[src/rtl/nucleotide_word_reader_pkg.sv]
// Shared constants and types for the nucleotide word reader: symbol packing,
// nucleotide encoding and FSM state encoding.
package nucleotide_word_reader_pkg;

  localparam int NW_SYM_W         = 2;
  localparam int NW_SYMS_PER_WORD = 4;
  localparam int NW_ADDR_W        = 8;
  localparam int NW_LEN_W         = 10;

  typedef enum logic [1:0] {
    NT_A = 2'd0,
    NT_C = 2'd1,
    NT_G = 2'd2,
    NT_T = 2'd3
  } nucleotide_e;

  typedef enum logic [2:0] {
    ST_IDLE  = 3'd0,
    ST_FETCH = 3'd1,
    ST_LOAD  = 3'd2,
    ST_SERVE = 3'd3,
    ST_FIN   = 3'd4
  } state_e;

  // A one-symbol word still needs a 1-bit counter.
  function automatic int cnt_width(input int n);
    return (n > 1) ? $clog2(n) : 1;
  endfunction

endpackage

[src/rtl/nucleotide_word_reader_if.sv]
// RAM read port and symbol stream of the nucleotide word reader.
// master = the reader, slave = RAM model plus downstream consumer.
interface nucleotide_word_reader_if #(
  parameter int ADDR_W        = 8,
  parameter int SYM_W         = 2,
  parameter int SYMS_PER_WORD = 4
);
  logic                           ram_rd_en;
  logic [ADDR_W-1:0]              ram_addr;
  logic [SYM_W*SYMS_PER_WORD-1:0] ram_rdata;
  logic                           sym_valid;
  logic                           sym_ready;
  logic [SYM_W-1:0]               sym;
  logic                           sym_last;

  modport master (
    output ram_rd_en, ram_addr, sym_valid, sym, sym_last,
    input  ram_rdata, sym_ready
  );

  modport slave (
    input  ram_rd_en, ram_addr, sym_valid, sym, sym_last,
    output ram_rdata, sym_ready
  );
endinterface

[src/rtl/nucleotide_word_reader_sym_word_counter.sv]
// Per-word symbol counter, modulo SYMS_PER_WORD; wrap pulses on the transfer
// that consumes the last symbol of the current word.
module sym_word_counter
  import nucleotide_word_reader_pkg::*;
#(
  parameter int SYMS_PER_WORD = NW_SYMS_PER_WORD,
  parameter int CNT_W         = cnt_width(SYMS_PER_WORD)
) (
  input  logic clk,
  input  logic rst,
  input  logic clr,
  input  logic inc,
  output logic wrap
);

  logic [CNT_W-1:0] cnt;

  assign wrap = inc && (cnt == CNT_W'(SYMS_PER_WORD - 1));

  always_ff @(posedge clk or negedge rst) begin
    if (!rst) begin
      cnt <= '0;
    end else if (clr || wrap) begin
      cnt <= '0;
    end else if (inc) begin
      cnt <= cnt + CNT_W'(1);
    end
  end

endmodule

[src/rtl/nucleotide_word_reader.sv]
// Fetches packed nucleotide words from the sequence RAM and streams them out
// one symbol at a time (symbol 0 in the LSBs) over a valid/ready handshake.
module nucleotide_word_reader
  import nucleotide_word_reader_pkg::*;
#(
  parameter int ADDR_W        = NW_ADDR_W,
  parameter int SYM_W         = NW_SYM_W,
  parameter int SYMS_PER_WORD = NW_SYMS_PER_WORD,
  parameter int LEN_W         = NW_LEN_W
) (
  input  logic                clk,
  input  logic                rst,
  input  logic                start,
  input  logic [ADDR_W-1:0]   base_addr,
  input  logic [LEN_W-1:0]    seq_len,
  nucleotide_word_reader_if.master bus,
  output logic                busy,
  output logic                done
);

  localparam int WORD_W = SYM_W * SYMS_PER_WORD;

  state_e              state;
  logic [WORD_W-1:0]   shift_reg;
  logic [LEN_W-1:0]    remaining;
  logic [ADDR_W-1:0]   ram_addr_q;
  logic                ram_rd_en_q;
  logic                sym_valid_q;
  logic                xfer;
  logic                wrap;

  assign xfer = (state == ST_SERVE) && sym_valid_q && bus.sym_ready;

  sym_word_counter #(
    .SYMS_PER_WORD (SYMS_PER_WORD)
  ) u_sym_word_counter (
    .clk  (clk),
    .rst  (rst),
    .clr  (state == ST_LOAD),
    .inc  (xfer),
    .wrap (wrap)
  );

  always_ff @(posedge clk or negedge rst) begin
    if (!rst) begin
      state       <= ST_IDLE;
      ram_rd_en_q <= 1'b0;
      ram_addr_q  <= '0;
      sym_valid_q <= 1'b0;
      done        <= 1'b0;
      shift_reg   <= '0;
      remaining   <= '0;
    end else begin
      ram_rd_en_q <= 1'b0;
      done        <= 1'b0;
      case (state)
        ST_IDLE: begin
          if (start) begin
            remaining <= seq_len;
            if (seq_len != '0) begin
              ram_rd_en_q <= 1'b1;
              ram_addr_q  <= base_addr;
              state       <= ST_FETCH;
            end else begin
              done  <= 1'b1;
              state <= ST_FIN;
            end
          end
        end
        // Read strobe is already on the bus; data arrives during LOAD.
        ST_FETCH: state <= ST_LOAD;
        ST_LOAD: begin
          shift_reg   <= bus.ram_rdata;
          sym_valid_q <= 1'b1;
          state       <= ST_SERVE;
        end
        ST_SERVE: begin
          if (xfer) begin
            shift_reg <= shift_reg >> SYM_W;
            remaining <= remaining - LEN_W'(1);
            // Finishing takes priority so a partial last word never triggers a refill.
            if (remaining == LEN_W'(1)) begin
              sym_valid_q <= 1'b0;
              done        <= 1'b1;
              state       <= ST_FIN;
            end else if (wrap) begin
              sym_valid_q <= 1'b0;
              ram_rd_en_q <= 1'b1;
              ram_addr_q  <= ram_addr_q + ADDR_W'(1);
              state       <= ST_FETCH;
            end
          end
        end
        ST_FIN:  state <= ST_IDLE;
        default: state <= ST_IDLE;
      endcase
    end
  end

  assign bus.ram_rd_en = ram_rd_en_q;
  assign bus.ram_addr  = ram_addr_q;
  assign bus.sym_valid = sym_valid_q;
  assign bus.sym       = shift_reg[SYM_W-1:0];
  assign bus.sym_last  = sym_valid_q && (remaining == LEN_W'(1));
  assign busy          = (state != ST_IDLE);

endmodule
[src/flat_wrapper.sv]
// flat-port wrapper written by rule: the top's interface ports become plain ports
module nucleotide_word_reader_flat import nucleotide_word_reader_pkg::*;
#(
  parameter int ADDR_W        = NW_ADDR_W,
  parameter int SYM_W         = NW_SYM_W,
  parameter int SYMS_PER_WORD = NW_SYMS_PER_WORD,
  parameter int LEN_W         = NW_LEN_W
)
  (clk, rst, start, base_addr, seq_len, busy, done, bus_ram_rd_en, bus_ram_addr, bus_sym_valid, bus_sym, bus_sym_last, bus_ram_rdata, bus_sym_ready);
  nucleotide_word_reader_if #(.ADDR_W(ADDR_W), .SYM_W(SYM_W), .SYMS_PER_WORD(SYMS_PER_WORD)) bus_i ();
  input  logic clk;
  input  logic rst;
  input  logic start;
  input  logic [ADDR_W-1:0] base_addr;
  input  logic [LEN_W-1:0] seq_len;
  output logic busy;
  output logic done;
  output wire logic [$bits(bus_i.ram_rd_en)-1:0] bus_ram_rd_en;
  output wire logic [$bits(bus_i.ram_addr)-1:0] bus_ram_addr;
  output wire logic [$bits(bus_i.sym_valid)-1:0] bus_sym_valid;
  output wire logic [$bits(bus_i.sym)-1:0] bus_sym;
  output wire logic [$bits(bus_i.sym_last)-1:0] bus_sym_last;
  input wire logic [$bits(bus_i.ram_rdata)-1:0] bus_ram_rdata;
  input wire logic [$bits(bus_i.sym_ready)-1:0] bus_sym_ready;
  assign bus_ram_rd_en = bus_i.ram_rd_en;
  assign bus_ram_addr = bus_i.ram_addr;
  assign bus_sym_valid = bus_i.sym_valid;
  assign bus_sym = bus_i.sym;
  assign bus_sym_last = bus_i.sym_last;
  assign bus_i.ram_rdata = bus_ram_rdata;
  assign bus_i.sym_ready = bus_sym_ready;
  nucleotide_word_reader #(.ADDR_W(ADDR_W), .SYM_W(SYM_W), .SYMS_PER_WORD(SYMS_PER_WORD), .LEN_W(LEN_W)) u_core (.clk(clk), .rst(rst), .start(start), .base_addr(base_addr), .seq_len(seq_len), .bus(bus_i), .busy(busy), .done(done));
endmodule
[config.mk]
export PLATFORM = asap7
export DESIGN_NAME = nucleotide_word_reader_flat
export DESIGN_NICKNAME = d
export VERILOG_FILES = /design/src/rtl/nucleotide_word_reader_pkg.sv /design/src/rtl/nucleotide_word_reader_if.sv /design/src/rtl/nucleotide_word_reader_sym_word_counter.sv /design/src/rtl/nucleotide_word_reader.sv /design/src/flat_wrapper.sv
export SDC_FILE = /design/constraint.sdc
export NUM_CORES = 1
export LEC_CHECK = 0
export BUFFER_PORTS_ARGS = -buffer_cell BUFx4_ASAP7_75t_R
export CAP_MARGIN = 15
export CELL_PAD_IN_SITES_DETAIL_PLACEMENT = 0
export CELL_PAD_IN_SITES_GLOBAL_PLACEMENT = 2
export CORE_MARGIN = 1
export CORE_UTILIZATION = 39
export CORNER = BC
export CTS_BUF_LIST = BUFx8_ASAP7_75t_R
export CTS_CLUSTER_SIZE = 16
export DETAILED_ROUTE_END_ITERATION = 10
export PLACE_DENSITY_LB_ADDON = 0.1
export SLEW_MARGIN = 20
export SYNTH_ARGS = -nofsm -noshare
export SYNTH_HDL_FRONTEND = slang
export SYNTH_HIERARCHICAL = 1
export SYNTH_MINIMUM_KEEP_SIZE = 0
export SYNTH_SLANG_ARGS = --single-unit
[constraint.sdc]
# times in ps, capacitances in fF
create_clock -name clk -period 285 [get_ports clk]
set_input_delay 0 -clock clk [delete_from_list [all_inputs] [get_ports clk]]
set_output_delay 0 -clock clk [all_outputs]
set_load 0.5 [all_outputs]
Word-level counts from Yosys, hierarchy flattened --
Cells that the tools add are included.
Operators by class: $add $sub $neg 3, equality and inequality tests 11, muxes and demuxes 34, reductions and logical operators 16
Operators with widths (number):
- $mux 8 | 6
- $pmux 8 s2 | 2
- $mux 10 | 2
- $pmux 10 s2 | 1
- $mux 3 | 5
- $mux 1 | 12
- $pmux 3 s4 | 1
- $eq 10x1->1 const B | 1
- $reduce_bool 10->1 | 1
- $sub 10x1->10 const B | 1
- $reduce_and 3->1 | 3
- $add 8x1->8 const B | 1
- $ne 2x2->1 const B | 4
- $eq 3x2->1 const B | 2
- $pmux 1 s2 | 3
- $reduce_and 6->1 | 1
- $reduce_bool 2->1 | 3
- $logic_and 1x1->1 | 4
- $mux 2 | 2
- $eq 3x1->1 const B | 1
- $logic_not 3->1 | 1
- $ne 3x3->1 const B | 1
- $reduce_bool 3->1 | 1
- $add 2x1->2 const B | 1
- 4 further kinds | 4
Word-level totals: register bits 34, input bits 30, output and inout port bits 15, logic and storage cells 72

Depth between registers and ports, before layout --
Gate-level depths: netlist of run 1.
word-level depth 8, gate-level depth with buffers 9

Cells and area by module --
The synthesis of run 1 kept the hierarchy.
By module, submodules not included:
- nucleotide_word_reader | instances 1, cells an instance 229, area each 32.426 µm²
- sym_word_counter | instances 1, cells an instance 10, area each 1.779 µm²

Worst setup path after synthesis of run 1 --
Ideal clock, no wire load.
path kind flip-flop to flip-flop, from register u_core.state[0], to register u_core.ram_addr_q[0] (netlist: u_core/bus.ram_addr[0]), setup time 15.5 ps, data arrival time 210.5 ps, data required time 269.5 ps, slack 59.0 ps, cell stages (with the launch flop) 8, buffers on the path 0, period minus slack after synthesis 226.0 ps, cells stage by stage DFFASRHQNx1 INVx2 AND5x2 AND3x4 OR4x1 OA21x2 OA211x2 OAI22x1
Between the ends: word-level cells in the longest chain between the ends 6, elaborated cells between the ends (all ways) 13
RTL lines:
- from (decl) | RTL line nucleotide_word_reader.sv:23 | state_e state;
- from (signal assigned) | RTL line nucleotide_word_reader.sv:46 | state <= ST_IDLE;
- from (signal assigned) | RTL line nucleotide_word_reader.sv:63 | state <= ST_FETCH;
- from (signal assigned) | RTL line nucleotide_word_reader.sv:66 | state <= ST_FIN;
- $eq 3x2->1 | RTL line nucleotide_word_reader.sv:32 | assign xfer = (state == ST_SERVE) && sym_valid_q && bus.sym_ready;
- $logic_and 1x1->1 (2 in a row) | RTL line nucleotide_word_reader.sv:32
- named net u_core.xfer | RTL line nucleotide_word_reader.sv:29 | logic xfer;
- $logic_and 1x1->1 | RTL line nucleotide_word_reader_sym_word_counter.sv:18 | assign wrap = inc && (cnt == CNT_W'(SYMS_PER_WORD - 1));
- named net u_core.wrap | RTL line nucleotide_word_reader.sv:30 | logic wrap;
- $ne 2x2->1 (no source line)
- $reduce_and 6->1 (no source line)
- to (signal assigned) | RTL line nucleotide_word_reader.sv:62 | ram_addr_q <= base_addr;
- to (signal assigned) | RTL line nucleotide_word_reader.sv:89 | ram_addr_q <= ram_addr_q + ADDR_W'(1);
- to (decl) | RTL line nucleotide_word_reader.sv:26 | logic [ADDR_W-1:0] ram_addr_q;
The timed path passes the listed nets, and every way through them passes these cells. A chain may end at the register's enable or synchronous reset.

Worst setup path after layout of run 1 --
from register u_core.state[0], to register u_core.ram_addr_q[3] (netlist: u_core/bus.ram_addr[3])
Same word-level chain as after synthesis.

==> results.cfg, run 1 <==
[critical_path]
critPathTopFamily = simple AND/OR/NAND/NOR gates
crit_required_ps = 306
worst_path_max_delay_cell = DFFASRHQNx1
rr_endpoint = u_core/bus.ram_addr[3]
r2r_start = u_core/state[0]
startpoint_type = flop
crit_path_max_fanout = 7
worstSetupPathType = reg2reg
r2r_cells = 8
end_kind = flop
crit_start = u_core/state[0]
cp_num_buf_inv = 2
critical-path-max-stage-delay_ps = 45
reg2reg_slack_ps = 64
path_cells = INVx2 -> AND5x2 -> AND3x4 -> OR4x1 -> OA21x2 -> NAND2x2 -> INVx6 -> AOI22x1
crit_arrival_ps = 243

[routing]
drt_first_pass_iters = 4
vias = 2694
wl_per_cell_um = 1.75
drc = 0
detail-route-antenna-nets = 0
vias_per_cell = 6.43
drt-initial-drc-count = 60
wl_um = 735

[yosys]
yosys.area.top_type = DFFASRHQNx1
ys_types = 44
syn_area_um2 = 34.2
synth_area_per_cell_um2 = 0.143
ys_warn_count = 34
post-synth-top-count-cell = DFFASRHQNx1
synth_common_cells = DFFASRHQNx1, INVx1, NAND2x1
synth-seq-cells = 34
synth-async-reset-ratio = 1.00
yosysTopAreaCellShare = 0.377
synth_ff_type = DFFASRHQNx1
ys_seq_area_frac = 0.377
synthTopCellsByArea = DFFASRHQNx1, AOI22x1, NAND2x1
syn_inst = 239

[grt]
grt_usage = 0.0733
grt_pass1_vias = 2566
grt_max_degree = 35
gr-total-overflow = 0
grt_pass1_wl_um = 1200

[floorplanning]
start_util = 0.401
fp.coreArea_um2 = 85.3
die_x_um = 11.4
num_rows = 34
dieHeight_um = 11.4
ioPinCount = 45
die_area_um2 = 129

[clocking]
htree_levels = 2
ctsRootBufferMaster = BUFx8
clock-sinks = 34
cts_resized = 0
clock_latency_ps = 36
postCtsSetupRepairBufs = 0
clk_pin_slew_ps = 11
numCtsBuffers = 5
cts_buffer_depth = 2
cts_hold_buf = 38
cts_tree = done

[final_layout]
nets = 380
fillers = 481
instances_no_fill = 419
area_growth_syn_to_layout_pct = 30.9
largest_reg_flops = 10
drive_gt1_frac = 0.430
n_antenna_cell = 0

[timing]
timing.final.max_slew_violations = 0
min_period_ps = 221
fin_hold_ws_ps = 4.90
fmax_mhz = 4520
setup_tns_ps = 0
clock_skew_ps = 1.58
period_share = 0.776
timing.final.hold_violations = 0
tightestPinTransition_ps = 115
rsz0062_at_grt = no
relSlewSlack = 0.640
setup_viol = 0

[worst_hold_path]
holdPathStages = 3
hold_end = u_core/done
min_from = bus_sym_ready
min_path_type = in2reg

[pwr]
p_per_area_mw_per_mm2 = 20000
ir_drop_v = 0.00436
power_leakage_nw = 25.2

[placed_design]
dp_cells = 373
io_buffers = 44
dp_hpwl_um = 531
place.gp.congestion = 0.507

[flow_run]
maxCapViolations = 0

[run_status]
outcome = finished clean
## worst reg2reg max path: cells and delay by family (launching register included)
kind | cells | stage delay (ps)
AO/OA/AOI/OAI | 2 | 32
buffers and inverters | 2 | 21
flip-flops | 1 | 45
AND/OR/NAND/NOR | 4 | 109
## cell families (layout without fill, tap and decap cells)
family	count (synthesis)	in the layout	synth area share
simple gates	76	76	0.240
other cells	2	34	0.00256
buf+inv	46	126	0.0955
compound gates	80	80	0.281
flops	34	34	0.377
xor+xnor	1	1	0.00469
## through the flow
stage	utilization	instance area, µm²	power (mW)	worst slack [ps]
6_report	0.525	44.8	0.895	63.9
5_1_grt	0.525	44.8	0.928	60.2
4_1_cts	0.525	44.8	0.899	65.3
3_5_place_dp	0.479	40.8	0.726	67.6
3_3_place_gp	0.479	40.8	0.724	68.9
2_1_floorplan	-	35.6	0.661	59.0
## worst max-delay path by stage
stage,to,depth (start not counted)
6_report,u_core/bus.ram_addr[3],8
5_1_grt,u_core/bus.ram_addr[3],8
4_1_cts,u_core/bus.ram_addr[3],8
3_5_place_dp,u_core/bus.ram_addr[3],8
3_3_place_gp,u_core/bus.ram_addr[3],8
2_1_floorplan,u_core/bus.ram_addr[0],7
## layer usage
layer,GRT usage,routed length [µm],part of all wire
M7,0,0,0
M6,0,0,0
M5,0.0199,22,0.030
M4,0.0230,55,0.075
M3,0.148,364,0.50
M2,0.166,293,0.40
## final cells by class
| class | count | area [µm²] | area share |
|---|---|---|---|
| multi-input combinational | 157 | 18.0 | 0.401 |
| sequential | 34 | 12.9 | 0.288 |
| timing repair buffer | 88 | 7.79 | 0.174 |
| tap | 68 | 1.98 | 0.0443 |
| inverter | 30 | 1.50 | 0.0336 |
| tie | 34 | 1.49 | 0.0332 |
| clock buffer | 6 | 1.05 | 0.0235 |
| clock inverter | 2 | 0.102 | 0.00228 |
## layout by cell type (no fill, tap or decap), types with 2 or more instances in the layout
cell and count:
BUFx8 6, INVx1 24, NAND2x1 15, OA211x2 9
OR2x2 3, OA21x2 7, AND4x2 2, OR4x1 5
AOI21x1 11, AND2x2 10, AOI22x1 10, AND3x1 5
DFFASRHQNx1 34, AO21x1 14, AO32x1 6, BUFx3 6
AND5x2 2, BUFx4 44, OA31x2 3, OR3x1 12
NOR2x1 5, TIEHIx1 34, OAI22x1 2, OR5x1 4
BUFx2 38, AO22x1 2, AND5x1 2, AND4x1 3
AO21x2 3, OAI21x1 11, INVx2 6
## power by group
part / internal, mW / switching, mW / leakage, nW
sequential: 0.269 / 0.0992 / 4.02
clock: 0.0969 / 0.0653 / 0.962
combinational: 0.195 / 0.170 / 20.2
total: 0.561 / 0.334 / 25.2
Power figures use the tool's default switching activity.
==> run 2: changes to the inputs <==
==> constraint.sdc (replaced) <==
# times in ps, capacitances in fF
create_clock -name clk -period 220 [get_ports clk]
set_input_delay 0 -clock clk [delete_from_list [all_inputs] [get_ports clk]]
set_output_delay 0 -clock clk [all_outputs]
set_load 0.5 [all_outputs]
==> run 2 against run 1 <==
  * Clock skew rose by 0.31 ps
  * Via count increased by 0.93%
  * Flip-flop and latch count did not move
  * Global-route usage is essentially flat
  * Sequential share of layout area shrank 0.36 points
  * Sequential power grew 23%
  * Total power increased by 31%
  * Die area did not move
==> results.cfg, run 2 (same netlist as run 1, synthesis figures left out) <==
[routing]
drt_first_pass_iters = 3
wl_per_cell_um = 1.72
drt-initial-drc-count = 92
vias = 2719
wl_um = 732
detail-route-antenna-nets = 0
vias_per_cell = 6.40
drc = 0

[clocking]
ctsRootBufferMaster = BUFx8
cts_resized = 0
clock-sinks = 34
htree_levels = 2
clock_latency_ps = 36
cts_tree = done
numCtsBuffers = 5
clk_pin_slew_ps = 12
cts_buffer_depth = 2

[timing]
period_share = 0.939
min_period_ps = 206
clock_skew_ps = 1.88
setup_viol = 0
fin_hold_ws_ps = 5.12
relSlewSlack = 0.626
setup_tns_ps = 0
timing.final.max_slew_violations = 0
fmax_mhz = 4840
timing.final.hold_violations = 0
rsz0062_at_grt = no
tightestPinTransition_ps = 120

[worst_hold_path]
min_path_type = in2reg

[floorplanning]
dieHeight_um = 11.4
num_rows = 34
ioPinCount = 45
die_area_um2 = 129
die_x_um = 11.4
start_util = 0.401
fp.coreArea_um2 = 85.3

[run_status]
outcome = finished clean

[placed_design]
dp_cells = 378
io_buffers = 44
dp_hpwl_um = 524
place.gp.congestion = 0.502

[grt]
grt_max_degree = 35
grt_pass1_wl_um = 1200
grt_pass1_vias = 2570
gr-total-overflow = 0
grt_usage = 0.0731

[critical_path]
critical-path-max-stage-delay_ps = 51
worst_path_max_delay_cell = DFFASRHQNx1
worstSetupPathType = reg2reg
end_kind = flop
startpoint_type = flop
crit_path_max_fanout = 6
critPathTopFamily = simple AND/OR/NAND/NOR gates
cp_num_buf_inv = 1
crit_arrival_ps = 228
crit_required_ps = 241
path_cells = INVx4 -> AND5x2 -> AND3x4 -> OR4x1 -> OAI21x1 -> OR3x1 -> AOI22x1

[final_layout]
area_growth_syn_to_layout_pct = 32.5
n_antenna_cell = 0
nets = 387
layout_commonest_cell = BUFx4
mostFrequentLayoutCells = BUFx4, BUFx2, DFFASRHQNx1, TIEHIx1, INVx1
drive_gt1_frac = 0.443
instances_no_fill = 425
largest_reg_flops = 10

[pwr]
p_per_area_mw_per_mm2 = 25800
power_leakage_nw = 25.8
ir_drop_v = 0.00611

[flow_run]
maxCapViolations = 0
-- run 2: cell count changes in the layout (fill, tap and decap cells not counted) --
cell,change
BUFx6f,+2
BUFx8,-1
BUFx3,+5
INVx2,+1
INVx1,-1
-- run 2: area by class of cell --
| cell class | instances | area, µm² |
|---|---|---|
| fillers | 488 | 39.9 |
| repair buffers | 95 | 8.51 |
| tie cells | 34 | 1.49 |
| multi-input cells | 157 | 18.0 |
| flip-flops and latches | 34 | 12.9 |
| clock inverters | 2 | 0.117 |
| clock buffers | 5 | 0.875 |
| well taps | 68 | 1.98 |
| inverters | 30 | 1.50 |
-- run 2: what timing repair did --
action / CTS / global route
hold buffers: 38 / 0
setup endpoints to repair: 0 / 1
setup buffers: 0 / 2
hold endpoints to repair: 61 / 0
-- run 2: per-layer routing --
metal / global-route usage / wire (µm) / up-vias / part of all wire
M5: 0.0162 / 17 / 0 / 0.023
M2: 0.172 / 305 / 1532 / 0.42
M1: - / - / 1053 / -
M6: 0 / 0 / 0 / 0
M4: 0.0208 / 51 / 24 / 0.070
M7: 0 / 0 / - / 0
M3: 0.147 / 357 / 110 / 0.49
-- run 2: through the flow --
step | total power [mW] | worst slack (ps) | cell area (µm²) | util
floorplan | 0.856 | 0.0246 | 35.6 | -
global placement | 0.959 | 18.9 | 41.4 | 0.485
detailed placement | 0.962 | 16.3 | 41.4 | 0.485
CTS | 1.17 | 4.88 | 45.2 | 0.530
global route | 1.22 | 7.45 | 45.3 | 0.532
finish | 1.17 | 13.5 | 45.3 | 0.532
-- run 2: final timing paths --
kind / end / depth (start not counted) / slack [ps] / startpoint
min in group asynchronous: u_core/shift_reg[3] / 3 / 8 / rst
max: u_core/bus.ram_addr[3] / 7 / 14 / u_core/state[1]
max reg2reg: u_core/bus.ram_addr[3] / 7 / 14 / u_core/state[1]
min reg2reg: u_core/shift_reg[4] / 1 / 39 / u_core/shift_reg[4]
min: u_core/done / 3 / 5 / bus_sym_ready
max in group asynchronous: u_core/remaining[3] / 3 / 185 / rst
-- run 2: worst register-to-register path, stage by stage, from the launching register on --
cell         delay, ps
DFFASRHQNx1         51
INVx4               10
AND5x2              28
AND3x4              24
OR4x1               17
OAI21x1             21
OR3x1               30
AOI22x1             11
-- run 2: report_power, final --
part | switching [mW] | total, mW | internal, mW
registers | 0.103 | 0.451 | 0.348
logic | 0.249 | 0.529 | 0.279
clock network | 0.0848 | 0.191 | 0.106
total | 0.438 | 1.17 | 0.733
==> run 3: changes to the inputs <==
--- a/config.mk
+++ b/config.mk
@@ -9,6 +9,7 @@
 export CAP_MARGIN = 15
 export CELL_PAD_IN_SITES_DETAIL_PLACEMENT = 0
 export CELL_PAD_IN_SITES_GLOBAL_PLACEMENT = 2
+export CORE_ASPECT_RATIO = 1.25
 export CORE_MARGIN = 1
 export CORE_UTILIZATION = 39
 export CORNER = BC
==> run 3 against run 2 <==
  * Utilization grew 0.49 points
  * Die area up 0.17%
  * Global-route usage grew 0.14 points
  * Critical endpoint is now u_core/bus.ram_addr[5]
  * Total power grew 1.9%
  * Fmax shrank 1.2%
  * First-iteration DRC count shrank 27%
  * Final area grew 1.0%
  * Critical path depth unchanged
==> results.cfg, run 3 (same netlist as run 1, synthesis figures left out) <==
[critical_path]
critPathTopFamily = simple AND/OR/NAND/NOR gates
path_depth = 7
r2r_cells = 7
critical-path-max-stage-delay_ps = 54
startpoint_type = flop
crit_arrival_ps = 231
worstSetupPathType = reg2reg
rr_endpoint = u_core/bus.ram_addr[5]
worst_path_max_delay_cell = DFFASRHQNx1
crit_path_max_fanout = 7
crit_required_ps = 242
end_kind = flop
cp_num_buf_inv = 1
r2r_start = u_core/state[2]
crit_start = u_core/state[2]
reg2reg_slack_ps = 11
path_cells = AND5x2 -> AND3x4 -> OR4x1 -> OA21x2 -> NAND2x2 -> INVx6 -> AOI22x1
critPathCapture = u_core/bus.ram_addr[5]

[clocking]
cts_resized = 0
clock_latency_ps = 36
clk_pin_slew_ps = 11
clock-sinks = 34
ctsRootBufferMaster = BUFx8
cts_tree = done
htree_levels = 2
cts_buffer_depth = 2
numCtsBuffers = 5

[timing]
min_period_ps = 209
clock_skew_ps = 1.72
fmax_mhz = 4780
relSlewSlack = 0.638
setup_tns_ps = 0
tightestPinTransition_ps = 116
period_share = 0.950
setup_viol = 0
fin_hold_ws_ps = 5.14
timing.final.hold_violations = 0
timing.final.max_slew_violations = 0
rsz0062_at_grt = no

[worst_hold_path]
min_path_type = in2reg

[grt]
gr-total-overflow = 0
grt_pass1_vias = 2622
grt_pass1_wl_um = 1240
grt_max_degree = 35
grt_usage = 0.0746

[pwr]
p_per_area_mw_per_mm2 = 26100
power_leakage_nw = 25.8
p_total_mw = 1.19
ir_drop_v = 0.00547

[final_layout]
n_antenna_cell = 0
nets = 389
mostFrequentLayoutCells = BUFx4, BUFx2, DFFASRHQNx1, TIEHIx1, INVx1
fin_util = 0.537
layout_commonest_cell = BUFx4
drive_gt1_frac = 0.444
area_growth_syn_to_layout_pct = 33.8
largest_reg_flops = 10

[floorplanning]
die_area_um2 = 129
die_x_um = 10.4
num_rows = 38
start_util = 0.401
dieHeight_um = 12.5
fp.coreArea_um2 = 85.3
ioPinCount = 45

[routing]
vias = 2732
drt_first_pass_iters = 2
drt-initial-drc-count = 67
drc = 0
detail-route-antenna-nets = 0
vias_per_cell = 6.27
wl_per_cell_um = 1.69
wl_um = 739

[placed_design]
dp_hpwl_um = 553
io_buffers = 44
place.gp.congestion = 0.512

[run_status]
outcome = finished clean

[flow_run]
maxCapViolations = 0
run 3: routing by layer:
| metal | wire (µm) | share of wire | GRT usage |
|---|---|---|---|
| M2 | 291 | 0.39 | 0.158 |
| M3 | 382 | 0.52 | 0.161 |
| M4 | 40 | 0.054 | 0.0195 |
| M5 | 25 | 0.034 | 0.0227 |
| M6 | 0 | 0 | 0 |
| M7 | 0 | 0 | 0 |
run 3: cell type report:
cell class / instances / area [µm²]
clock buffer: 6 / 1.05
clock inverter: 2 / 0.102
fill: 495 / 39.5
inverter: 30 / 1.50
multi-input combinational: 157 / 18.0
sequential: 34 / 12.9
tap: 76 / 2.22
tie: 34 / 1.49
timing repair buffer: 97 / 8.57
run 3: worst min-delay path by stage:
| stage | start | endpoint | depth (start not counted) |
|---|---|---|---|
| after floorplan | rst | u_core/bus.ram_addr[0] | 0 |
| after global placement | rst | u_core/remaining[1] | 1 |
| after detailed placement | rst | u_core/remaining[0] | 1 |
| after CTS | bus_sym_ready | u_core/state[2] | 3 |
| after global routing | bus_sym_ready | u_core/done | 3 |
| final | bus_sym_ready | u_core/state[2] | 3 |
run 3: power breakdown:
group	switching [mW]	total, mW	internal (mW)
clock network	0.0850	0.210	0.125
logic	0.252	0.531	0.279
registers	0.103	0.451	0.348
total	0.440	1.19	0.753
run 3: repair_timing:
action | 4_1_cts | 5_1_grt
hold buffers | 38 | 0
hold endpoints to repair | 61 | 0
endpoints found under the setup margin | 0 | 1
setup buffers | 0 | 2
run 3: tightest hold or removal path, stage by stage:
cell    delay (ps)
BUFx4           16
AND2x2          18
AO32x1          18
run 3: through the flow:
step	cell area [µm²]	worst slack (ps)	std cells
after detailed placement	41.7	13.6	388
after global routing	45.8	4.62	436
final	45.8	10.9	436
after floorplan	35.6	0.0246	271
after CTS	45.6	6.44	434
after global placement	41.7	14.4	388
